Note: the PDK is modified. The flow below ran on IHP SG13G2 with a modified .lib file, in which the cells' delays, pin capacitances and power were randomly rescaled. The results are therefore not those of the original IHP SG13G2. The other PDK files (.lef, .gds, wire RC) are unchanged.

File: src/rtl/bcd_digit_sequencer_pkg.sv
// Shared types and helpers for the BCD digit sequencer: run-state encoding,
// digit width and the wrap-aware single-step digit arithmetic.
package bcd_digit_sequencer_pkg;

    localparam int unsigned DIGIT_W         = 4;
    localparam int unsigned DEFAULT_MAX_VAL = 9;

    typedef enum logic {
        ST_PAUSE = 1'b0,
        ST_RUN   = 1'b1
    } run_state_e;

    typedef struct packed {
        logic               wrap;
        logic [DIGIT_W-1:0] digit;
    } step_result_t;

    // One step of a 0..max_val ring counter in the requested direction.
    // The up-direction test uses >= so an out-of-range value can never
    // increment further into the 10..15 region.
    function automatic step_result_t step_digit(
        input logic [DIGIT_W-1:0] cur,
        input logic               up,
        input logic [DIGIT_W-1:0] max_val
    );
        step_result_t res;
        res.wrap  = 1'b0;
        res.digit = cur;
        if (up) begin
            if (cur >= max_val) begin
                res.digit = '0;
                res.wrap  = 1'b1;
            end else begin
                res.digit = cur + DIGIT_W'(1);
            end
        end else begin
            if (cur == '0) begin
                res.digit = max_val;
                res.wrap  = 1'b1;
            end else begin
                res.digit = cur - DIGIT_W'(1);
            end
        end
        return res;
    endfunction

    // Loaded values above max_val are replaced by 0 so the decoder never
    // sees an out-of-range digit.
    function automatic logic [DIGIT_W-1:0] clamp_load(
        input logic [DIGIT_W-1:0] val,
        input logic [DIGIT_W-1:0] max_val
    );
        return (val <= max_val) ? val : '0;
    endfunction

endpackage

File: src/rtl/bcd_digit_sequencer_btn_debounce.sv
// Push-button conditioner: 2-flop synchronizer, stability counter that only
// accepts a new level after DEB_CYCLES consecutive differing samples, and a
// one-cycle pulse on each accepted rising edge. Reusable for any lab button.
module btn_debounce
    import bcd_digit_sequencer_pkg::*;
#(
    parameter int unsigned DEB_WIDTH  = 18,
    parameter int unsigned DEB_CYCLES = 250000
) (
    input  logic clk,
    input  logic rst_n,
    input  logic btn_in,
    output logic press
);

    localparam logic [DEB_WIDTH-1:0] DEB_TERM = DEB_WIDTH'(DEB_CYCLES - 1);

    logic [1:0]           sync_q;
    logic [1:0]           sync_d;
    logic                 level_q;
    logic                 level_d;
    logic                 edge_q;
    logic                 edge_d;
    logic [DEB_WIDTH-1:0] cnt_q;
    logic [DEB_WIDTH-1:0] cnt_d;
    logic                 sync_level;

    assign sync_level = sync_q[1];

    // Next-state: shift synchronizer, count disagreement, accept on terminal.
    always_comb begin
        sync_d  = {sync_q[0], btn_in};
        level_d = level_q;
        cnt_d   = cnt_q;
        edge_d  = level_q;
        if (sync_level == level_q) begin
            cnt_d = '0;
        end else if (cnt_q >= DEB_TERM) begin
            level_d = sync_level;
            cnt_d   = '0;
        end else begin
            cnt_d = cnt_q + DEB_WIDTH'(1);
        end
    end

    // State registers for synchronizer, debounced level and edge detector.
    always_ff @(posedge clk or negedge rst_n) begin
        if (!rst_n) begin
            sync_q  <= '0;
            level_q <= 1'b0;
            edge_q  <= 1'b0;
            cnt_q   <= '0;
        end else begin
            sync_q  <= sync_d;
            level_q <= level_d;
            edge_q  <= edge_d;
            cnt_q   <= cnt_d;
        end
    end

    // Press is high for the single cycle after the debounced level rises.
    assign press = level_q & ~edge_q;

endmodule

File: src/rtl/bcd_digit_sequencer.sv
// BCD digit sequencer feeding the 7-segment decoder. A debounced button
// toggles RUN/PAUSE; in RUN a prescaler produces a step every DIV_COUNT
// clocks and the digit moves up or down through 0..MAX_VAL with wrap
// indication. A synchronous load overrides stepping and restarts the
// prescaler without touching the run state. Reset release is expected to
// be synchronised to clk by the top level.
module bcd_digit_sequencer
    import bcd_digit_sequencer_pkg::*;
#(
    parameter int unsigned DIV_WIDTH  = 24,
    parameter int unsigned DIV_COUNT  = 12500000,
    parameter int unsigned DEB_WIDTH  = 18,
    parameter int unsigned DEB_CYCLES = 250000,
    parameter int unsigned MAX_VAL    = DEFAULT_MAX_VAL
) (
    input  logic               clk,
    input  logic               rst_n,
    input  logic               btn_run,
    input  logic               dir,
    input  logic               load,
    input  logic [DIGIT_W-1:0] load_val,
    output logic [DIGIT_W-1:0] num,
    output logic               running,
    output logic               tick,
    output logic               wrap
);

    localparam logic [DIV_WIDTH-1:0] DIV_TERM  = DIV_WIDTH'(DIV_COUNT - 1);
    localparam logic [DIGIT_W-1:0]   MAX_DIGIT = DIGIT_W'(MAX_VAL);

    run_state_e           state_q;
    run_state_e           state_d;
    logic [DIV_WIDTH-1:0] div_cnt_q;
    logic [DIV_WIDTH-1:0] div_cnt_d;
    logic [DIGIT_W-1:0]   num_q;
    logic [DIGIT_W-1:0]   num_d;
    logic                 tick_q;
    logic                 tick_d;
    logic                 wrap_q;
    logic                 wrap_d;
    logic                 press;
    logic                 step;
    step_result_t         step_res;

    btn_debounce #(
        .DEB_WIDTH  (DEB_WIDTH),
        .DEB_CYCLES (DEB_CYCLES)
    ) u_btn_run (
        .clk    (clk),
        .rst_n  (rst_n),
        .btn_in (btn_run),
        .press  (press)
    );

    // Run/pause FSM: every accepted press flips the state; load is ignored.
    always_comb begin
        state_d = state_q;
        if (press) begin
            state_d = (state_q == ST_RUN) ? ST_PAUSE : ST_RUN;
        end
    end

    // Prescaler and digit datapath; load wins over a coincident step.
    always_comb begin
        div_cnt_d = div_cnt_q;
        num_d     = num_q;
        tick_d    = 1'b0;
        wrap_d    = 1'b0;
        step      = 1'b0;
        step_res  = step_digit(num_q, dir, MAX_DIGIT);
        if (state_q == ST_RUN) begin
            if (div_cnt_q >= DIV_TERM) begin
                div_cnt_d = '0;
                step      = 1'b1;
            end else begin
                div_cnt_d = div_cnt_q + DIV_WIDTH'(1);
            end
        end
        if (load) begin
            num_d     = clamp_load(load_val, MAX_DIGIT);
            div_cnt_d = '0;
        end else if (step) begin
            num_d  = step_res.digit;
            tick_d = 1'b1;
            wrap_d = step_res.wrap;
        end
    end

    // State, prescaler, digit and pulse registers.
    always_ff @(posedge clk or negedge rst_n) begin
        if (!rst_n) begin
            state_q   <= ST_PAUSE;
            div_cnt_q <= '0;
            num_q     <= '0;
            tick_q    <= 1'b0;
            wrap_q    <= 1'b0;
        end else begin
            state_q   <= state_d;
            div_cnt_q <= div_cnt_d;
            num_q     <= num_d;
            tick_q    <= tick_d;
            wrap_q    <= wrap_d;
        end
    end

    assign num     = num_q;
    assign running = (state_q == ST_RUN);
    assign tick    = tick_q;
    assign wrap    = wrap_q;

endmodule

File: config.mk
export PLATFORM = ihp-sg13g2
export DESIGN_NAME = bcd_digit_sequencer
export DESIGN_NICKNAME = d
export VERILOG_FILES = /design/src/rtl/bcd_digit_sequencer_pkg.sv /design/src/rtl/bcd_digit_sequencer_btn_debounce.sv /design/src/rtl/bcd_digit_sequencer.sv
export SDC_FILE = /design/constraint.sdc
export NUM_CORES = 1
export LEC_CHECK = 0
export BUFFER_PORTS_ARGS = -buffer_cell sg13g2_buf_2
export CORE_AREA = 20 20 109 112
export CTS_BUF_LIST = sg13g2_buf_16
export DETAILED_ROUTE_END_ITERATION = 7
export DIE_AREA = 0 0 129 132
export GPL_ROUTABILITY_DRIVEN = 1
export LIB_FILES = /design/modified/sg13g2_stdcell_typ_1p20V_25C.lib
export PLACE_DENSITY = 0.9
export REMOVE_ABC_BUFFERS = 1
export SETUP_SLACK_MARGIN = 0.1
export SLEW_MARGIN = 20
export SYNTH_ARGS = -nofsm -noshare
export SYNTH_HDL_FRONTEND = slang
export SYNTH_SLANG_ARGS = --single-unit
export TNS_END_PERCENT = 30
File: constraint.sdc
create_clock -name clk -period 3.6 [get_ports clk]
set_input_delay 0.72 -clock clk [delete_from_list [all_inputs] [get_ports clk]]
set_output_delay 0.72 -clock clk [all_outputs]
set_load 0.01 [all_outputs]
File: ihp-sg13g2_excerpts/config.mk
# Excerpt of ihp-sg13g2/config.mk
# A value set with ?= is a default, which the design's own settings replace.
export DONT_USE_CELLS += \
sg13g2_lgcp_1 \
sg13g2_sighold \
sg13g2_slgcp_1 \
sg13g2_dfrbp_2
export IO_PLACER_V ?= Metal2
export IO_PLACER_H ?= Metal3
export CORE_MARGIN ?= 17.5
export PLACE_DENSITY ?= 0.65
export MIN_ROUTING_LAYER    ?= Metal2
export MAX_ROUTING_LAYER    ?= Metal5
File: ihp-sg13g2_excerpts/tech.lef
# Excerpt of ihp-sg13g2/lef/sg13g2_tech.lef
LAYER Metal2
  TYPE ROUTING ;
  DIRECTION VERTICAL ;
  PITCH 0.48 ;
  WIDTH 0.20 ;
END Metal2
LAYER Metal3
  TYPE ROUTING ;
  DIRECTION HORIZONTAL ;
  PITCH 0.42 ;
  WIDTH 0.20 ;
END Metal3
LAYER Metal4
  TYPE ROUTING ;
  DIRECTION VERTICAL ;
  PITCH 0.48 ;
  WIDTH 0.20 ;
END Metal4
LAYER Metal5
  TYPE ROUTING ;
  DIRECTION HORIZONTAL ;
  PITCH 0.42 ;
  WIDTH 0.20 ;
END Metal5
# Excerpt of ihp-sg13g2/lef/sg13g2_stdcell.lef
SITE CoreSite
  CLASS CORE ;
  SIZE 0.48 BY 3.78 ;
END CoreSite
File: ihp-sg13g2_excerpts/setRC.tcl
# Excerpt of ihp-sg13g2/setRC.tcl
# kohm/um and pF/um, for estimates until the routed wires are extracted.
set_layer_rc -layer Metal2 -resistance 2.53519E-03 -capacitance 1.69121E-04
set_layer_rc -layer Metal3 -resistance 1.54329E-03 -capacitance 1.82832E-04
set_layer_rc -layer Metal4 -resistance 6.31424E-04 -capacitance 1.66454E-04
set_layer_rc -layer Metal5 -resistance 6.84051E-04 -capacitance 8.57431E-05
set_wire_rc -signal -resistance 2.07259E-03 -capacitance 1.73072E-04
set_wire_rc -clock -resistance 2.48603E-03 -capacitance 1.44812E-04
File: ihp-sg13g2_excerpts/modified/cells.lib
/* Modified .lib (not the original IHP SG13G2 values) */
/* Excerpt of the modified library that the flow read. It holds, for a selection of cell families,
   the type with the most total area after synthesis of run 1. Some cells of the worst setup path
   after layout of run 1 are included. Delay tables are given for some arcs of that path, cut to the
   rows and columns near its slews and loads. Where several tables fit an arc's edges, the slowest
   sets its delay; tables that set no delay on this path are left out. Further tables are examples,
   with their first few index points only. Other cells, attributes and tables are omitted. */
/* /design/modified/sg13g2_stdcell_typ_1p20V_25C.lib (modified) */
library (sg13g2_stdcell_typ_1p20V_25C) {
  delay_model : table_lookup;
  capacitive_load_unit (1,pf);
  leakage_power_unit : "1pW";
  time_unit : "1ns";
  voltage_unit : "1V";
  nom_voltage : 1.2;
  power_lut_template (POWER_7x7ds1) {
    variable_1 : input_transition_time;
    variable_2 : total_output_net_capacitance;
  }
  lu_table_template (TIMING_DELAY_7x7ds1) {
    variable_1 : input_net_transition;
    variable_2 : total_output_net_capacitance;
  }
  power_lut_template (passive_POWER_7x1ds1) {
    variable_1 : input_transition_time;
  }
  cell (sg13g2_a21oi_1) {
    area : 9.072;
    cell_leakage_power : 282.758;
    pin (Y) {
      direction : "output";
      function : "!((A1*A2)+B1)";
      max_capacitance : 0.3;
      timing () {
        related_pin : "A1";
        timing_sense : negative_unate;
        timing_type : combinational;
        cell_rise (TIMING_DELAY_7x7ds1) {
          index_1 ("0.0186, 0.0966, 0.174");
          index_2 ("0.001, 0.0234");
          values ( \
            "0.0567613, 0.216231", \
            "0.0879038, 0.255506", \
            "0.104951, 0.288527" \
          );
        }
      }
    }
    pin (A1) {
      direction : "input";
      capacitance : 0.00253169;
    }
    pin (A2) {
      direction : "input";
      capacitance : 0.00256157;
    }
    pin (B1) {
      direction : "input";
      capacitance : 0.00241776;
    }
  }
  cell (sg13g2_and2_1) {
    area : 9.072;
    pin (X) {
      direction : "output";
      function : "(A*B)";
      max_capacitance : 0.3;
      timing () {
        related_pin : "A";
        timing_sense : positive_unate;
        timing_type : combinational;
        cell_rise (TIMING_DELAY_7x7ds1) {
          index_1 ("0.0966, 0.174");
          index_2 ("0.001, 0.0234, 0.039");
          values ( \
            "0.127048, 0.217036, 0.273315", \
            "0.154298, 0.245352, 0.301922" \
          );
        }
      }
    }
    pin (A) {
      direction : "input";
      capacitance : 0.00193235;
    }
    pin (B) {
      direction : "input";
      capacitance : 0.00192745;
    }
  }
  cell (sg13g2_and4_1) {
    area : 14.5152;
    cell_leakage_power : 352.429;
    pin (X) {
      direction : "output";
      function : "(A*B*C*D)";
      max_capacitance : 0.3;
      timing () {
        related_pin : "C";
        timing_sense : positive_unate;
        timing_type : combinational;
        cell_rise (TIMING_DELAY_7x7ds1) {
          index_1 ("0.0186, 0.0966");
          index_2 ("0.001, 0.0234");
          values ( \
            "0.175023, 0.282371", \
            "0.211541, 0.319261" \
          );
        }
      }
    }
    pin (A) {
      direction : "input";
      capacitance : 0.00180103;
    }
    pin (B) {
      direction : "input";
      capacitance : 0.0018968;
    }
    pin (C) {
      direction : "input";
      capacitance : 0.0018933;
    }
    pin (D) {
      direction : "input";
      capacitance : 0.00189935;
    }
  }
  cell (sg13g2_buf_2) {
    area : 9.072;
    cell_leakage_power : 321.335;
    pin (X) {
      direction : "output";
      function : "A";
      max_capacitance : 0.6;
      timing () {
        related_pin : "A";
        timing_sense : positive_unate;
        timing_type : combinational;
        cell_rise (TIMING_DELAY_7x7ds1) {
          index_1 ("0.0186, 0.0966, 0.174");
          index_2 ("0.001, 0.0468");
          values ( \
            "0.0599931, 0.135036", \
            "0.100054, 0.176254", \
            "0.125974, 0.203759" \
          );
        }
      }
    }
    pin (A) {
      direction : "input";
      capacitance : 0.00204302;
    }
  }
  cell (sg13g2_dfrbpq_1) {
    area : 48.9888;
    cell_leakage_power : 1174.19;
    pin (Q) {
      direction : "output";
      function : "IQ";
      max_capacitance : 0.3;
      timing () {
        related_pin : "CLK";
        timing_sense : non_unate;
        timing_type : rising_edge;
        cell_rise (TIMING_DELAY_7x7ds1) {
          index_1 ("0.0186, 0.0966, 0.174");
          index_2 ("0.001, 0.0234, 0.039");
          values ( \
            "0.135991, 0.192754, 0.230439", \
            "0.168678, 0.225941, 0.263727", \
            "0.19101, 0.248168, 0.285944" \
          );
        }
      }
    }
    pin (CLK) {
      direction : "input";
      capacitance : 0.00252041;
      internal_power () {
        rise_power (passive_POWER_7x1ds1) {
          index_1 ("0.0186, 0.0966");
          values ( \
            "0.019111, 0.0184427" \
          );
        }
      }
    }
    pin (D) {
      direction : "input";
      capacitance : 0.00129185;
    }
    pin (RESET_B) {
      direction : "input";
      capacitance : 0.00462886;
    }
    ff (IQ,IQN) {
      clear : "RESET_B'";
      clocked_on : "CLK";
      next_state : "D";
    }
  }
  cell (sg13g2_inv_1) {
    area : 5.4432;
    cell_leakage_power : 163.808;
    pin (Y) {
      direction : "output";
      function : "!(A)";
      max_capacitance : 0.3;
      timing () {
        related_pin : "A";
        timing_sense : negative_unate;
        timing_type : combinational;
        cell_rise (TIMING_DELAY_7x7ds1) {
          index_1 ("0.0186, 0.0966, 0.174");
          index_2 ("0.001, 0.0234, 0.039");
          values ( \
            "0.0183026, 0.0755582, 0.114042", \
            "0.0354517, 0.113367, 0.153384", \
            "0.0440188, 0.143317, 0.188001" \
          );
        }
      }
    }
    pin (A) {
      direction : "input";
      capacitance : 0.00263805;
    }
  }
  cell (sg13g2_mux2_1) {
    area : 18.144;
    cell_leakage_power : 603.531;
    pin (X) {
      direction : "output";
      function : "(!S*A0)+(S*A1)";
      max_capacitance : 0.3;
      timing () {
        related_pin : "A0";
        timing_sense : positive_unate;
        timing_type : combinational;
        cell_rise (TIMING_DELAY_7x7ds1) {
          index_1 ("0.0186, 0.0966");
          index_2 ("0.001, 0.0234, 0.039");
          values ( \
            "0.118199, 0.223855, 0.290267", \
            "0.171331, 0.277485, 0.344041" \
          );
        }
      }
    }
    pin (A0) {
      direction : "input";
      capacitance : 0.00208541;
    }
    pin (A1) {
      direction : "input";
      capacitance : 0.00216346;
    }
    pin (S) {
      direction : "input";
      capacitance : 0.00378773;
    }
  }
  cell (sg13g2_nand3_1) {
    area : 9.072;
    cell_leakage_power : 152.573;
    pin (Y) {
      direction : "output";
      function : "!(A*B*C)";
      max_capacitance : 0.3;
    }
    pin (A) {
      direction : "input";
      capacitance : 0.00227502;
    }
    pin (B) {
      direction : "input";
      capacitance : 0.0023775;
    }
    pin (C) {
      direction : "input";
      capacitance : 0.00235354;
    }
  }
  cell (sg13g2_nand4_1) {
    area : 10.8864;
    pin (Y) {
      direction : "output";
      function : "!(A*B*C*D)";
      max_capacitance : 0.3;
      timing () {
        related_pin : "D";
        timing_sense : negative_unate;
        timing_type : combinational;
        cell_fall (TIMING_DELAY_7x7ds1) {
          index_1 ("0.0966, 0.174");
          index_2 ("0.001, 0.0234, 0.039");
          values ( \
            "0.167543, 0.446577, 0.635858", \
            "0.19481, 0.482691, 0.672801" \
          );
        }
      }
    }
    pin (A) {
      direction : "input";
      capacitance : 0.00226811;
    }
    pin (B) {
      direction : "input";
      capacitance : 0.00237817;
    }
    pin (C) {
      direction : "input";
      capacitance : 0.00239297;
    }
    pin (D) {
      direction : "input";
      capacitance : 0.00236948;
    }
  }
  cell (sg13g2_nor2_1) {
    area : 7.2576;
    cell_leakage_power : 110.288;
    pin (Y) {
      direction : "output";
      function : "!(A+B)";
      max_capacitance : 0.3;
      timing () {
        related_pin : "B";
        timing_sense : negative_unate;
        timing_type : combinational;
        cell_rise (TIMING_DELAY_7x7ds1) {
          index_1 ("0.0186, 0.0966, 0.174");
          index_2 ("0.001, 0.0234, 0.039");
          values ( \
            "0.0350893, 0.166205, 0.255397", \
            "0.0577351, 0.201156, 0.290447", \
            "0.0699675, 0.234085, 0.32465" \
          );
        }
      }
      internal_power () {
        related_pin : "B";
        rise_power (POWER_7x7ds1) {
          index_1 ("0.0186, 0.0966");
          index_2 ("0.001, 0.0234, 0.039");
          values ( \
            "0.00264085, 0.00313479, 0.00313775", \
            "0.00254223, 0.00283533, 0.00287733" \
          );
        }
      }
    }
    pin (A) {
      direction : "input";
      capacitance : 0.00258458;
    }
    pin (B) {
      direction : "input";
      capacitance : 0.0024812;
    }
  }
  cell (sg13g2_o21ai_1) {
    area : 9.072;
    cell_leakage_power : 191.226;
    pin (Y) {
      direction : "output";
      function : "!((A1+A2)*B1)";
      max_capacitance : 0.3;
      timing () {
        related_pin : "A1";
        timing_sense : negative_unate;
        timing_type : combinational;
        cell_rise (TIMING_DELAY_7x7ds1) {
          index_1 ("0.0186, 0.0966, 0.174");
          index_2 ("0.001, 0.0234");
          values ( \
            "0.0815466, 0.272825", \
            "0.116325, 0.312359", \
            "0.138938, 0.346193" \
          );
        }
      }
    }
    pin (A1) {
      direction : "input";
      capacitance : 0.00313554;
    }
    pin (A2) {
      direction : "input";
      capacitance : 0.00310676;
    }
    pin (B1) {
      direction : "input";
      capacitance : 0.00298496;
    }
  }
  cell (sg13g2_or2_1) {
    area : 9.072;
    pin (X) {
      direction : "output";
      function : "(A+B)";
      max_capacitance : 0.3;
      timing () {
        related_pin : "A";
        timing_sense : positive_unate;
        timing_type : combinational;
        cell_rise (TIMING_DELAY_7x7ds1) {
          index_1 ("0.0186, 0.0966");
          index_2 ("0.001, 0.0234");
          values ( \
            "0.0721494, 0.156596", \
            "0.119719, 0.204836" \
          );
        }
      }
    }
    pin (A) {
      direction : "input";
      capacitance : 0.00239469;
    }
    pin (B) {
      direction : "input";
      capacitance : 0.00222821;
    }
  }
  cell (sg13g2_or3_1) {
    area : 12.7008;
    cell_leakage_power : 251.161;
    pin (X) {
      direction : "output";
      function : "(A+B+C)";
      max_capacitance : 0.3;
    }
    pin (A) {
      direction : "input";
      capacitance : 0.0025164;
    }
    pin (B) {
      direction : "input";
      capacitance : 0.0024518;
    }
    pin (C) {
      direction : "input";
      capacitance : 0.00233099;
    }
  }
  cell (sg13g2_xnor2_1) {
    area : 14.5152;
    cell_leakage_power : 352.528;
    pin (Y) {
      direction : "output";
      function : "!(A^B)";
      max_capacitance : 0.3;
      internal_power () {
        related_pin : "B";
        rise_power (POWER_7x7ds1) {
          index_1 ("0.0186, 0.0966");
          index_2 ("0.001, 0.0234");
          values ( \
            "0.00875013, 0.00871376", \
            "0.00837922, 0.00855263" \
          );
        }
      }
    }
    pin (A) {
      direction : "input";
      capacitance : 0.0047223;
    }
    pin (B) {
      direction : "input";
      capacitance : 0.00427418;
    }
  }
  cell (sg13g2_xor2_1) {
    area : 14.5152;
    pin (X) {
      direction : "output";
      function : "(A^B)";
      max_capacitance : 0.3;
      timing () {
        related_pin : "B";
        timing_sense : positive_unate;
        timing_type : combinational;
        when : "!A";
        cell_fall (TIMING_DELAY_7x7ds1) {
          index_1 ("0.0966, 0.174");
          index_2 ("0.001, 0.0234, 0.039");
          values ( \
            "0.116665, 0.181515, 0.218427", \
            "0.13877, 0.205252, 0.242606" \
          );
        }
      }
    }
    pin (A) {
      direction : "input";
      capacitance : 0.00482603;
    }
    pin (B) {
      direction : "input";
      capacitance : 0.00431391;
    }
  }
}
Results with the modified .lib:
### Use of the excerpt's cells after synthesis of run 1

Cells by type
* dfrbpq_1: number 53, area of all instances 2596.4 um2
* nor2_1: number 44, area of all instances 319.3 um2
* xnor2_1: number 19, area of all instances 275.8 um2
* xor2_1: number 19, area of all instances 275.8 um2
* o21ai_1: number 14, area of all instances 127.0 um2
* nand3_1: number 13, area of all instances 117.9 um2
* mux2_1: number 6, area of all instances 108.9 um2
* and4_1: number 7, area of all instances 101.6 um2
* and2_1: number 9, area of all instances 81.6 um2
* a21oi_1: number 8, area of all instances 72.6 um2
* buf_2: number 6, area of all instances 54.4 um2
* or3_1: number 4, area of all instances 50.8 um2
* nand4_1: number 4, area of all instances 43.5 um2
* inv_1: number 7, area of all instances 38.1 um2
* or2_1: number 1, area of all instances 9.1 um2
* types not in the excerpt (17): number 58, area of all instances 584.2 um2
* total: number 272, area of all instances 4857.1 um2

### Worst setup path after layout of run 1, arc by arc

With extracted wires. A load is pins plus wire; the timer also models wire resistance, so a delay can differ from the table's value at that load.

* kind: input-to-reg
* arrival at the input port: 0.7200 ns

Arcs
* buf_2: pins A to X, edges rise to rise, wire delay to the input 0.0000 ns, input transition 0.0001 ns, load capacitance 0.0257 pF, arc delay 0.0906 ns, arrival at the output 0.8106 ns
* or2_1: pins A to X, edges rise to rise, wire delay to the input 0.0004 ns, input transition 0.0655 ns, load capacitance 0.0132 pF, arc delay 0.1468 ns, arrival at the output 0.9578 ns
* and4_1: pins C to X, edges rise to rise, wire delay to the input 0.0001 ns, input transition 0.0806 ns, load capacitance 0.0200 pF, arc delay 0.2952 ns, arrival at the output 1.2532 ns
* and2_1: pins A to X, edges rise to rise, wire delay to the input 0.0003 ns, input transition 0.1354 ns, load capacitance 0.0272 pF, arc delay 0.2449 ns, arrival at the output 1.4983 ns
* nand4_1: pins D to Y, edges rise to fall, wire delay to the input 0.0005 ns, input transition 0.1535 ns, load capacitance 0.0060 pF, arc delay 0.2516 ns, arrival at the output 1.7504 ns
* xor2_1: pins B to X, edges fall to fall, wire delay to the input 0.0000 ns, input transition 0.1686 ns, load capacitance 0.0044 pF, arc delay 0.1473 ns, arrival at the output 1.8977 ns
* nor2_1: pins B to Y, edges fall to rise, wire delay to the input 0.0000 ns, input transition 0.0736 ns, load capacitance 0.0030 pF, arc delay 0.0638 ns, arrival at the output 1.9616 ns

* data arrival time: 1.9616 ns
* data required time: 3.6533 ns
* path slack: 1.6917 ns

Results with the modified .lib:
==> results by stage, run 1 <==
Timing:
- Setup violations remaining at the end of the flow were counted as 0.
- The setup TNS is 0 ps.
- The maximum clock skew at final layout is 2.21 ps.
- The final number of hold-violating endpoints came to 0.
- The achievable clock frequency is 524 MHz.
- Setup repair after global routing left no endpoint under its margin.
- The actual transition at the worst max-transition pin is 309 ps.
- The final critical path takes up 53.0% of the cycle.
- The number of pins with negative max-slew slack in the final report is 0.
- In this run the tightest slew margin relative to its limit is 87.7%.
- The number of max-fanout violations in the final report was 0.
- The worst path in the final design needs a cycle of 1910 ps, including I/O delays and setup.
- Once routing completed, OpenROAD measured the worst setup slack at 1690 ps.

Die:
- The area of the core is 0.00772 mm^2.
- The area of the die is 0.0170 mm^2.
- The row count is 23.
- The number of primary I/O pins is 16.
- The tap cell count is 0.
- The floorplan step set the die width to 129 um.
- Measured along the y axis, the die boundary spans 132 um.
- For this configuration, the core starts out at a cell density of 62.9%.

Critical path:
- The critical setup path kind is input pin to flop.
- The worst register-to-register path begins at div_cnt_q[0].
- The type of element capturing the critical path is a flop.
- The required time reported for the critical path endpoint is 3650 ps.
- The path depth of the worst reg2reg path is 8.
- The largest fanout of any net on the critical path is 7.
- The worst setup path is launched from an input pin.
- The arrival time of data at the critical path endpoint is 1960 ps.
- The worst register-to-register path ends at div_cnt_q[17].
- Setup slack on the worst reg-to-reg path comes out at 1880 ps.

Min path:
- The worst hold path terminates at u_btn_run.sync_q[1].
- The depth of the worst hold-timing path is 0.
- The kind of path behind the tightest hold check is flop to flop.
- The launch instance of the worst min-delay path is u_btn_run.sync_q[0].

Synthesis:
- The number of synthesized register bits is 53.
- The primary flip-flop cell chosen by synthesis mapping is dfrbpq_1.
- The post-synthesis cell type with the largest combined area is dfrbpq_1.
- The share of the synthesized area in the top cell type is 53.5%.
- For this run, the number of Yosys warnings is 1.
- The average size of a mapped cell is 17.9 um^2.
- The synthesized netlist occupies a cell area of 0.00486 mm^2.
- The number of different library cells in the post-synthesis netlist is 32.
- Summing the sequential cell areas from Yosys gives 53.5% of the chip area.
- Counting every instance in the synthesized netlist gives 272.
- After synthesis, the cell types taking the most area are dfrbpq_1, nor2_1, xnor2_1, xor2_1, o21ai_1.

Power and ir drop:
- IR analysis of the VDD net gives a maximum drop of 2590 uV.
- The completed layout was analyzed and its total power is 0.00208 W.
- The leakage power of the design is 423 nW.
- The power per cell area is 383 mW/mm^2.

Global route:
- The first global-routing pass estimated 11.9 mm of wire.
- Entering global routing, the biggest net connects 9 pins.
- The global route total overflow is 0.
- The via count of the first global-routing pass was 1,982.
- The global-route usage over all layers is 6.17%.
- The number of antenna violations at the first check in global routing came to 0.

Detailed routing:
- After detailed routing, the wire length on Metal2 is 4.24 mm.
- Using the TritonRoute via totals, the vias-per-cell ratio works out to 6.29.
- The first-pass iteration count of the detailed router is 4.
- The routed length on Metal3 is 2.63 mm.
- The final layout contains routed wiring with a total length of 7.16 mm.
- After the first detailed-routing iteration, the DRC count stood at 150.
- The detail route stage leaves a number of antenna-violating nets equal to 0.
- The vias after detailed routing is 1,919.
- Summed over all nets, wire length on Metal4 after detailed routing comes to 283 um.
- The average wire per standard cell is 23.5 um.
- After detailed routing, the number of remaining DRC violations is 0.

Layout:
- In the layout the commonest cells are dfrbpq_1, nor2_1, xor2_1, xnor2_1, buf_1.
- After the last flow step, the layout net total stands at 313.
- The area growth from synthesis to layout is 12.1%.
- The fraction of layout instances using a drive strength above 1 is 9.51%.
- 0 antenna diodes ended up in the layout.
- The leading cell type in the layout, fill and taps excluded is dfrbpq_1.
- The finished layout holds 305 standard cells, fillers aside.

Clock network:
- CTS saw 53 sinks.
- The clock-pin slew reported for the worst setup and hold paths after clock tree synthesis is 20 ps.
- The H-tree depth reported by CTS is 3.
- The cts-stage hold buffer count is 0.
- The number of setup buffers added after CTS is 0.
- The later pin in the worst-skew pair is clocked with a latency of 160 ps.
- The TritonCTS clock tree is done.
- The maximum number of buffers from clock root to sink is 2.
- Counting the buffers created by CTS gives 9.
- The tree is rooted in a buf_16.
- The number of gates resized after CTS was 0.

Placed design:
- The last weighted congestion value of the routability-driven placer is 0.468.
- During placement, the flow inserted port buffers numbering 15.
- The HPWL after detailed placement is 5.24 mm.
- The worst setup slack before clock tree synthesis is 1550 ps.
- After detailed placement, the design holds a cell count of 293.

Flow run:
- The max-cap violation count is 0.

Run status:
- The run finished with clean final reports.
-- report_power, final --
part | internal [W] | switching (W) | total [W]
clock network | 0.000422 | 0.000141 | 0.000563
logic | 0.0000489 | 0.0000449 | 0.0000938
registers | 0.00142 | 0.0000123 | 0.00143
-- area by class of cell --
cell class / instances / area, um^2
Multi-Input combinational cell: 200 / 2120
Inverter: 7 / 38.1
Fill cell: 322 / 2280
Clock inverter: 3 / 16.3
Sequential cell: 53 / 2600
Clock buffer: 9 / 408
Timing Repair Buffer: 33 / 267
-- flip-flops by register name (all words and copies together), names as in the netlist --
signal            cells
wrap                  1
u_btn_run.edge_d      1
u_btn_run.sync_q      2
tick                  1
div_cnt_q            24
running               1
num                   4
u_btn_run.edge_q      1
u_btn_run.cnt_q      18
-- cells in the mapped netlist (7+ instances only) --
master / number
and2_1: 9
nand2b_1: 8
dfrbpq_1: 53
a21oi_1: 8
nand2_1: 15
xor2_1: 19
xnor2_1: 19
o21ai_1: 14
nand3_1: 13
inv_1: 7
nor2_1: 44
and4_1: 7
-- metrics by stage --
step | hold WS (ps) | area, um^2 | utilization (%)
2_1_floorplan | 159 | 4750 | -
3_3_place_gp | 159 | 5020 | 65.0
3_5_place_dp | 163 | 5020 | 65.0
4_1_cts | 170 | 5440 | 70.5
5_1_grt | 171 | 5440 | 70.5
6_report | 168 | 5440 | 70.5
-- critical path, stage by stage --
cell	delay (ps)
buf_2	90
or2_1	150
and4_1	300
and2_1	240
nand4_1	250
xor2_1	150
nor2_1	60
-- layer usage --
| metal | global-route usage [%] | share of wire, % |
|---|---|---|
| Metal2 | 17.1 | 59 |
| Metal3 | 8.45 | 37 |
| Metal4 | 0 | 4.0 |
| Metal5 | 0 | 0 |
-- how the worst max path moves through the flow --
stage,startpoint,to,slack [ps]
6_report,load,div_cnt_q[13],1690
5_1_grt,load,div_cnt_q[13],1630
4_1_cts,load,div_cnt_q[13],1720
3_5_place_dp,load,div_cnt_q[13],1550
3_3_place_gp,load,div_cnt_q[13],1640
2_1_floorplan,load,div_cnt_q[13],1830
-- cells by family after synthesis --
| kind of cell | count (synthesis) | synth area share [%] |
|---|---|---|
| XOR/XNOR | 38 | 11.4 |
| buffers and inverters | 19 | 2.95 |
| AND/OR/NAND/NOR | 126 | 23.8 |
| flip-flops | 53 | 53.5 |
| multiplexers | 6 | 2.24 |
| AO/OA/AOI/OAI | 30 | 6.24 |
No activity file was read; power rests on OpenSTA's default activity.
==> inputs of run 2 (changes only) <==
- ABC_AREA: unset -> 1
- CORE_AREA: 20 20 109 112 -> 20 20 117 120
- DIE_AREA: 0 0 129 132 -> 0 0 137 140
- PLACE_DENSITY: 0.9 -> 0.82
- clock period: 3.6 -> 1.7 ns (I/O delays scaled with it)
Results with the modified .lib:
==> results by stage, run 2 <==
Timing:
- The share of the cycle needed by the critical path after routing is 94.7%.
- The number of pins with negative max-slew slack in the final report was 0 (unchanged).
- The final worst hold slack is 170 ps (+1.38 ps).
- The final critical-path setup slack came to 90.1 ps (-1600 ps).
- The max-slew headroom at the worst pin is 92.4% (+4.7 points).
- The number of max-fanout violations in the final report is 0 (unchanged).
- Setup repair after global routing could not meet its margin everywhere.
- The final number of hold-violating endpoints is 0 (unchanged).
- The achievable clock frequency is 621 MHz.
- The actual transition at the worst max-transition pin is 191 ps (-117 ps).
- The maximum clock skew at final layout was 3.33 ps (+1.12 ps).
- For the finished layout, the period the worst path requires is 1610 ps.
- The setup TNS is 0 ps (unchanged).
- The count of endpoints failing setup in the final report is 0 (unchanged).

Global route:
- The pin count of the biggest net entering global routing came to 9 (unchanged).
- The first-pass GRT wire length is 11.6 mm (-2.0%).
- The via count of the first global-routing pass is 2,113 (+6.6%).
- The global route total overflow is 0 (unchanged).
- The number of antenna violations at the first check in global routing was 0 (unchanged).
- The global-route usage over all layers was 5.29% (-0.88 points).

Min path:
- The min-delay analysis places its worst path in the category flop to flop.

Die:
- The area of the core came to 0.00912 mm^2 (+18%).
- The starting utilization of the core area is 53.7% (-9.2 points).
- The area of the die is 0.0192 mm^2 (+13%).
- The overall die height is 140 um (+6.1%).
- The number of primary I/O pins is 16 (unchanged).
- The tap cell count is 0 (unchanged).
- The row count is 25 (+8.7%).
- The horizontal die dimension is 137 um (+6.2%).

Critical path:
- The critical setup path kind is flop to flop.
- The type of origin of the critical path is a flop.
- The arrival time of data at the critical path endpoint is 1670 ps (-290 ps).
- The most frequent cell on the critical path is nor4_2.
- The type of element capturing the critical path is a flop.
- The delay of the slowest cell on the worst path came to 180 ps (-120 ps).
- The critical path goes through nand2_2 -> nor4_2 -> inv_2 -> nor4_2 -> inv_2 -> nor4_2 -> nand2_2 -> buf_2 -> nor4_2 -> nor2b_1 -> inv_1 -> nor2_2.
- The standard cell with the maximum stage delay on the critical path is nor4_2.
- The required time reported for the critical path endpoint is 1760 ps (-1890 ps).
- The largest fanout of any net on the critical path is 4 (-3).

Synthesis:
- The proportion of synthesized chip area in sequential cells is 53.0% (-0.43 points).
- The average size of a mapped cell is 14.8 um^2 (-17%).
- Among all flip-flop cells after synthesis, the most frequent one is dfrbpq_1.
- The commonest cells after synthesis are nor2_1, inv_1, dfrbpq_1.
- The share of the synthesized area in the top cell type is 53.0% (-0.43 points).
- Sorting the synthesized cells by area gives the leading types as dfrbpq_1, nor2_1, nor3_1, inv_1, a21oi_1.
- By instance count, the leading cell after synthesis is nor2_1.
- The number of warnings printed during yosys synthesis came to 1 (unchanged).
- The synthesized instance count is 330 (+21%).
- The number of different library cells in the post-synthesis netlist is 22 (-31%).
- The biggest area contributor in the post-synthesis netlist is dfrbpq_1.
- The number of synthesized register bits is 53 (unchanged).
- The mapped cell area is 0.00490 mm^2 (+0.82%).

Placed design:
- The worst setup slack before clock tree synthesis is 229 ps (-1330 ps).
- The placed cell count came to 359 (+23%).
- The last weighted congestion value of the routability-driven placer is 0.468 (about the same).
- The half-perimeter wire length after placement came to 5.44 mm (+3.8%).
- The number of buffers added on ports is 15 (unchanged).

Detailed routing:
- The residual DRC count was 0 (unchanged).
- The vias after detailed routing came to 2,208 (+15%).
- The number of nets with antenna violations after detailed routing is 0 (unchanged).
- The average wire per standard cell is 19.0 um (-19%).
- The via-per-instance ratio is 5.78 (-8.1%).
- The total wirelength of the detailed-routed design is 7.27 mm (+1.6%).
- The first-pass iteration count of the detailed router came to 4 (unchanged).
- The number of DRC markers after the initial detailed-route iteration is 114 (-24%).

Layout:
- The filler cell count is 430 (+34%).
- The register cell area after layout is 0.00260 mm^2 (+0.14%).
- The number of nets in the layout is 390 (+25%).
- The count of antenna diodes in the layout is 0 (unchanged).
- The count of placed standard cells in the final layout, fillers left out is 382 (+25%).
- The largest register by flop count is div_cnt_q.
- The flip-flop count of the largest register, all copies and words added is 24 (unchanged).
- Leaving out fill and tap cells, the most frequent cell in the layout is nor2_1.
- The area added between synthesis and finish is 15.6%.
- The area of combinational cells with multiple inputs is 0.00192 mm^2 (-9.3%).
- The fraction of layout instances using a drive strength above 1 was 16.2% (+6.7 points).
- Leaving out fill and tap cells, the most frequent cells in the layout are nor2_1, inv_1, dfrbpq_1.

Run status:
- The flow ran to the end, and the final reports show no timing, DRC or antenna violations.

Clock network:
- The clock-pin slew reported for the worst setup and hold paths after clock tree synthesis is 20 ps (about the same).
- The clock latency on the worst-skew pair is 170 ps (about the same).
- The TritonCTS clock tree is done.
- The clock sink count was 53 (unchanged).
- The cts-stage hold buffer count is 0 (unchanged).
- The CTS buffer count was 9 (unchanged).
- The maximum number of buffers from clock root to sink is 2 (unchanged).
- The H-tree depth reported by CTS is 3 (unchanged).
- The CTS root buffer is buf_16.

Power and ir drop:
- The peak supply drop is 5250 uV (+100%).
- The power dissipated by switching net loads is 0.000406 W (+100%).
- The cell internal power dissipation came to 0.00394 W (+110%).
- The overall power after layout is 0.00434 W (+110%).
- The switching share of power was 9.35% (-0.17 points).
- The power per cell area was 767 mW/mm^2 (+100%).
- The sequential fraction of design power is 68.9% (+0.4 points).
- The leakage power of the design is 602 nW (+42%).
- The share of total power in the clock network was 27.7% (+0.7 points).
- The logic gate share of total power is 3.3% (-1.2 points).

Flow run:
- The max-cap violation count is 0 (unchanged).
[run 2: changes by cell type after synthesis, sizes merged, moves of 8 or more]
| cell | before | now |
|---|---|---|
| nand2b | 8 | 0 |
| xor2 | 19 | 0 |
| nor3 | 3 | 52 |
| inv | 7 | 65 |
| a21oi | 9 | 17 |
| and2 | 9 | 0 |
| nor2 | 45 | 94 |
| buf | 12 | 4 |
| and4 | 9 | 0 |
| o21ai | 14 | 1 |
| xnor2 | 19 | 6 |
| nor4 | 1 | 11 |
| nand3 | 13 | 1 |
[run 2: what timing repair did]
item,in CTS,in global routing
endpoints found under the setup margin,0,16
resized for setup,0,12
setup buffers,0,11
hold endpoints to repair,0,0
[run 2: path summary, 6_finish.rpt]
kind / start / endpoint / slack, ps / cells after the start
setup / recovery: u_btn_run.cnt_q[0] / u_btn_run.cnt_q[15] / 90 / 12
hold / removal: u_btn_run.sync_q[0] / u_btn_run.sync_q[1] / 170 / 0
setup reg to reg: u_btn_run.cnt_q[0] / u_btn_run.cnt_q[15] / 90 / 12
hold reg to reg: u_btn_run.sync_q[0] / u_btn_run.sync_q[1] / 170 / 0
max in group asynchronous: rst_n / div_cnt_q[15] / 900 / 3
min in group asynchronous: rst_n / u_btn_run.cnt_q[6] / 520 / 2
[run 2: power groups by stage]
stage / sequential, W / clock [W] / combinational [W]
2_1_floorplan: 0.00302 / 0 / 0.0000762
3_3_place_gp: 0.00302 / 0 / 0.000139
3_5_place_dp: 0.00302 / 0 / 0.000143
4_1_cts: 0.00299 / 0.00122 / 0.000144
5_1_grt: 0.00300 / 0.00126 / 0.000162
6_report: 0.00300 / 0.00120 / 0.000145
[run 2: cells by family after synthesis]
kind of cell	Yosys count	synth area share (%)
xor gates and xnor gates	6	1.78
AOI/OAI and AO/OA	21	4.00
and+or+nand+nor	181	32.5
DFF	53	53.0
buffers and inverters	69	8.74
[run 2: cell type report]
type / instances / share of cell area, %
Sequential cell: 53 / 45.9
Multi-Input combinational cell: 208 / 33.9
Clock buffer: 9 / 7.21
Inverter: 65 / 6.41
Timing Repair Buffer: 44 / 6.28
Clock inverter: 3 / 0.288
[run 2: metal layers]
metal,track usage [%],up-vias,share of wire (%),routed length (um)
Metal1,-,1193,-,-
Metal4,0,0,4.3,310
Metal5,0,-,0,0
Metal3,8.06,64,40,2900
Metal2,13.9,951,56,4070
[run 2: metrics by stage]
stage / utilization [%] / area (um^2)
6_report: 62.1 / 5660
5_1_grt: 62.1 / 5660
4_1_cts: 60.6 / 5520
3_5_place_dp: 55.9 / 5100
3_3_place_gp: 55.9 / 5100
2_1_floorplan: - / 4830
[run 2: critical path, delay by kind of cell (launching register included)]
kind | cells | cell delay [ps]
buf+inv | 4 | 290
simple gates | 8 | 1050
flops | 1 | 160
==> inputs of run 3 (changes only) <==
- BUFFER_PORTS_ARGS: -buffer_cell sg13g2_buf_2 -> -buffer_cell sg13g2_buf_1
- CORE_AREA: 20 20 117 120 -> 20 20 112 124
- DIE_AREA: 0 0 137 140 -> 0 0 132 144
Results with the modified .lib:
==> results by stage, run 3 (synthesized netlist as in run 2, its figures left out) <==
Run status:
- The run finished with clean final reports.

Timing:
- The achievable clock frequency is 662 MHz (+6.5%).
- The count of endpoints failing setup in the final report came to 0 (unchanged).
- The final number of hold-violating endpoints is 0 (unchanged).
- The share of the cycle needed by the critical path after routing is 88.9% (-5.8 points).
- The final critical-path setup slack came to 189 ps (+98.5 ps).
- The post-layout minimum cycle time came to 1510 ps (-98.5 ps).
- The max-slew headroom at the worst pin came to 91.1% (-1.3 points).
- The number of max-fanout violations in the final report came to 0 (unchanged).
- Setup repair after global routing could not meet its margin everywhere.
- The maximum clock skew at final layout is 3.29 ps (-0.0371 ps).
- The setup TNS came to 0 ps (unchanged).
- The actual transition at the worst max-transition pin is 224 ps (+32.3 ps).
- The number of pins with negative max-slew slack in the final report was 0 (unchanged).

Clock network:
- The clock-pin slew reported for the worst setup and hold paths after clock tree synthesis came to 20 ps (about the same).
- The CTS root buffer is buf_16.
- The clock sink count is 53 (unchanged).
- The clock latency on the worst-skew pair is 160 ps (about the same).
- The CTS buffer count is 9 (unchanged).
- The H-tree depth reported by CTS was 3 (unchanged).
- The TritonCTS clock tree is done.
- The maximum number of buffers from clock root to sink came to 2 (unchanged).
- The cts-stage hold buffer count is 0 (unchanged).

Min path:
- The launch instance of the worst min-delay path is u_btn_run.sync_q[0].
- The depth of the worst hold-timing path is 0 (unchanged).
- The min-delay analysis places its worst path in the category flop to flop.
- The worst hold path terminates at u_btn_run.sync_q[1].

Detailed routing:
- The via-per-instance ratio is 5.81 (+0.57%).
- The number of nets with antenna violations after detailed routing was 0 (unchanged).
- The total wirelength of the detailed-routed design is 6.98 mm (-4.1%).
- The number of DRC markers after the initial detailed-route iteration was 79 (-31%).
- The first-pass iteration count of the detailed router came to 4 (unchanged).
- The residual DRC count is 0 (unchanged).
- The average wire per standard cell was 18.6 um (-2.3%).
- The vias after detailed routing came to 2,180 (-1.3%).

Layout:
- The number of nets in the layout is 383 (-1.8%).
- In the layout the commonest cells are nor2_1, inv_1, dfrbpq_1.
- The count of antenna diodes in the layout came to 0 (unchanged).
- Relative to the synthesized area, the layout overhead comes to 13.1%.
- div_cnt_q holds more flip-flops than any other register.
- The post-route core utilization came to 61.5% (-0.63 points).
- The filler cell count is 466 (+8.4%).
- The leading cell type in the layout, fill and taps excluded is nor2_1.
- The flip-flop count of the largest register, all copies and words added was 24 (unchanged).
- The fraction of layout instances using a drive strength above 1 was 9.87% (-6.4 points).

Critical path:
- The signal on the critical path passes through nand2_2 -> nor4_2 -> inv_2 -> nor4_2 -> inv_2 -> nor4_2 -> nand2_2 -> buf_1 -> nor4_2 -> nor2_1 -> nor2_2.
- The arrival time of data at the critical path endpoint is 1570 ps (-100 ps).
- The type of origin of the critical path is a flop.
- The delay of the slowest cell on the worst path is 180 ps (about the same).
- The minimum setup slack among reg-to-reg paths is 190 ps (+100 ps).
- The critical setup path kind is flop to flop.
- The capture instance of the worst register-to-register path is u_btn_run.cnt_q[16].
- The most frequent cell on the critical path is nor4_2.
- The path depth of the worst reg2reg path is 11 (-1).
- The number of buffer and inverter instances along the worst setup path came to 3 (-1).
- The worst setup path is captured at a flop.
- The largest fanout of any net on the critical path came to 5 (+1).
- The cell family with the largest share of critical-path delay is simple AND/OR/NAND/NOR gates.
- The required time reported for the critical path endpoint came to 1760 ps (about the same).
- The slowest stage of the critical path belongs to the cell nand2_2.
- The startpoint identified for the worst register-to-register timing path is u_btn_run.cnt_q[0].

Die:
- The starting utilization of the core area is 54.3% (+0.64 points).
- The horizontal die dimension is 132 um (-3.6%).
- The area of the die is 0.0190 mm^2 (-0.90%).
- The number of primary I/O pins is 16 (unchanged).
- The overall die height is 144 um (+2.9%).
- The area of the core is 0.00901 mm^2 (-1.2%).
- The tap cell count is 0 (unchanged).
- The row count is 26 (+4.0%).

Global route:
- The via count of the first global-routing pass is 2,052 (-2.9%).
- The first-pass GRT wire length is 11.4 mm (-1.5%).
- The number of antenna violations at the first check in global routing is 0 (unchanged).
- The global route total overflow is 0 (unchanged).
- The global-route usage over all layers is 5.23% (-0.065 points).
- The pin count of the biggest net entering global routing came to 9 (unchanged).

Placed design:
- The number of buffers added on ports was 15 (unchanged).
- The half-perimeter wire length after placement came to 5.40 mm (-0.72%).
- The worst setup slack before clock tree synthesis came to 184 ps (-45.0 ps).
- The last weighted congestion value of the routability-driven placer is 0.468 (unchanged).

Power and ir drop:
- The peak supply drop came to 8200 uV (+56%).
- The leakage power of the design is 582 nW (-3.3%).
- The power per cell area is 783 mW/mm^2 (+2.0%).
- The overall power after layout is 0.00434 W (-0.17%).

Flow run:
- The max-cap violation count is 0 (unchanged).
==> run 3: changes by cell type in the layout (fill, tap and decap cells not counted), moves of 2 or more <==
cell	before	now
buf_1	24	35
buf_2	20	2
dfrbpq_1	51	53
dfrbpq_2	2	0
nor3_1	46	49
nor3_2	6	3
==> run 3: where the power goes <==
group | switching [W] | total (W) | internal (W)
Sequential | 0.0000135 | 0.00299 | 0.00298
Combinational | 0.0000815 | 0.000138 | 0.0000560
Clock | 0.000313 | 0.00121 | 0.000893
Total | 0.000408 | 0.00434 | 0.00393
==> run 3: area by class of cell <==
cell class	instances	area (um^2)	area share, %
Clock buffer	9	408	7.37
Clock inverter	3	16.3	0.295
Inverter	65	363	6.55
Multi-Input combinational cell	208	1880	34.0
Sequential cell	53	2600	46.9
Timing Repair Buffer	37	272	4.91
==> run 3: how the worst max path moves through the flow <==
stage               cells past startpoint               start  slack (ps)             endpoint
finish                                 11  u_btn_run.cnt_q[0]         190  u_btn_run.cnt_q[16]
global route                           11  u_btn_run.cnt_q[0]          60  u_btn_run.cnt_q[16]
CTS                                    10  u_btn_run.cnt_q[0]         170  u_btn_run.cnt_q[16]
detailed placement                     13                load         180        div_cnt_q[18]
global placement                       10  u_btn_run.cnt_q[0]         250  u_btn_run.cnt_q[16]
floorplan                              12       div_cnt_q[10]         340               num[3]
==> run 3: through the flow <==
stage,hold WS [ps],instances,instance area (um^2)
finish,168,375,5540
global route,175,375,5540
CTS,169,369,5480
detailed placement,163,357,5060
global placement,160,357,5060
floorplan,159,326,4830
==> run 3: metal layers <==
| metal | routed length, um | share of wire, % | GRT usage, % |
|---|---|---|---|
| Metal2 | 4050 | 58 | 14.1 |
| Metal5 | 0 | 0 | 0 |
| Metal4 | 210 | 3.0 | 0 |
| Metal3 | 2720 | 39 | 7.55 |
==> run 3: what timing repair did <==
item | 4_1_cts | 5_1_grt
resized for setup | 0 | 1
endpoints found under the setup margin | 0 | 7
setup buffers | 0 | 6
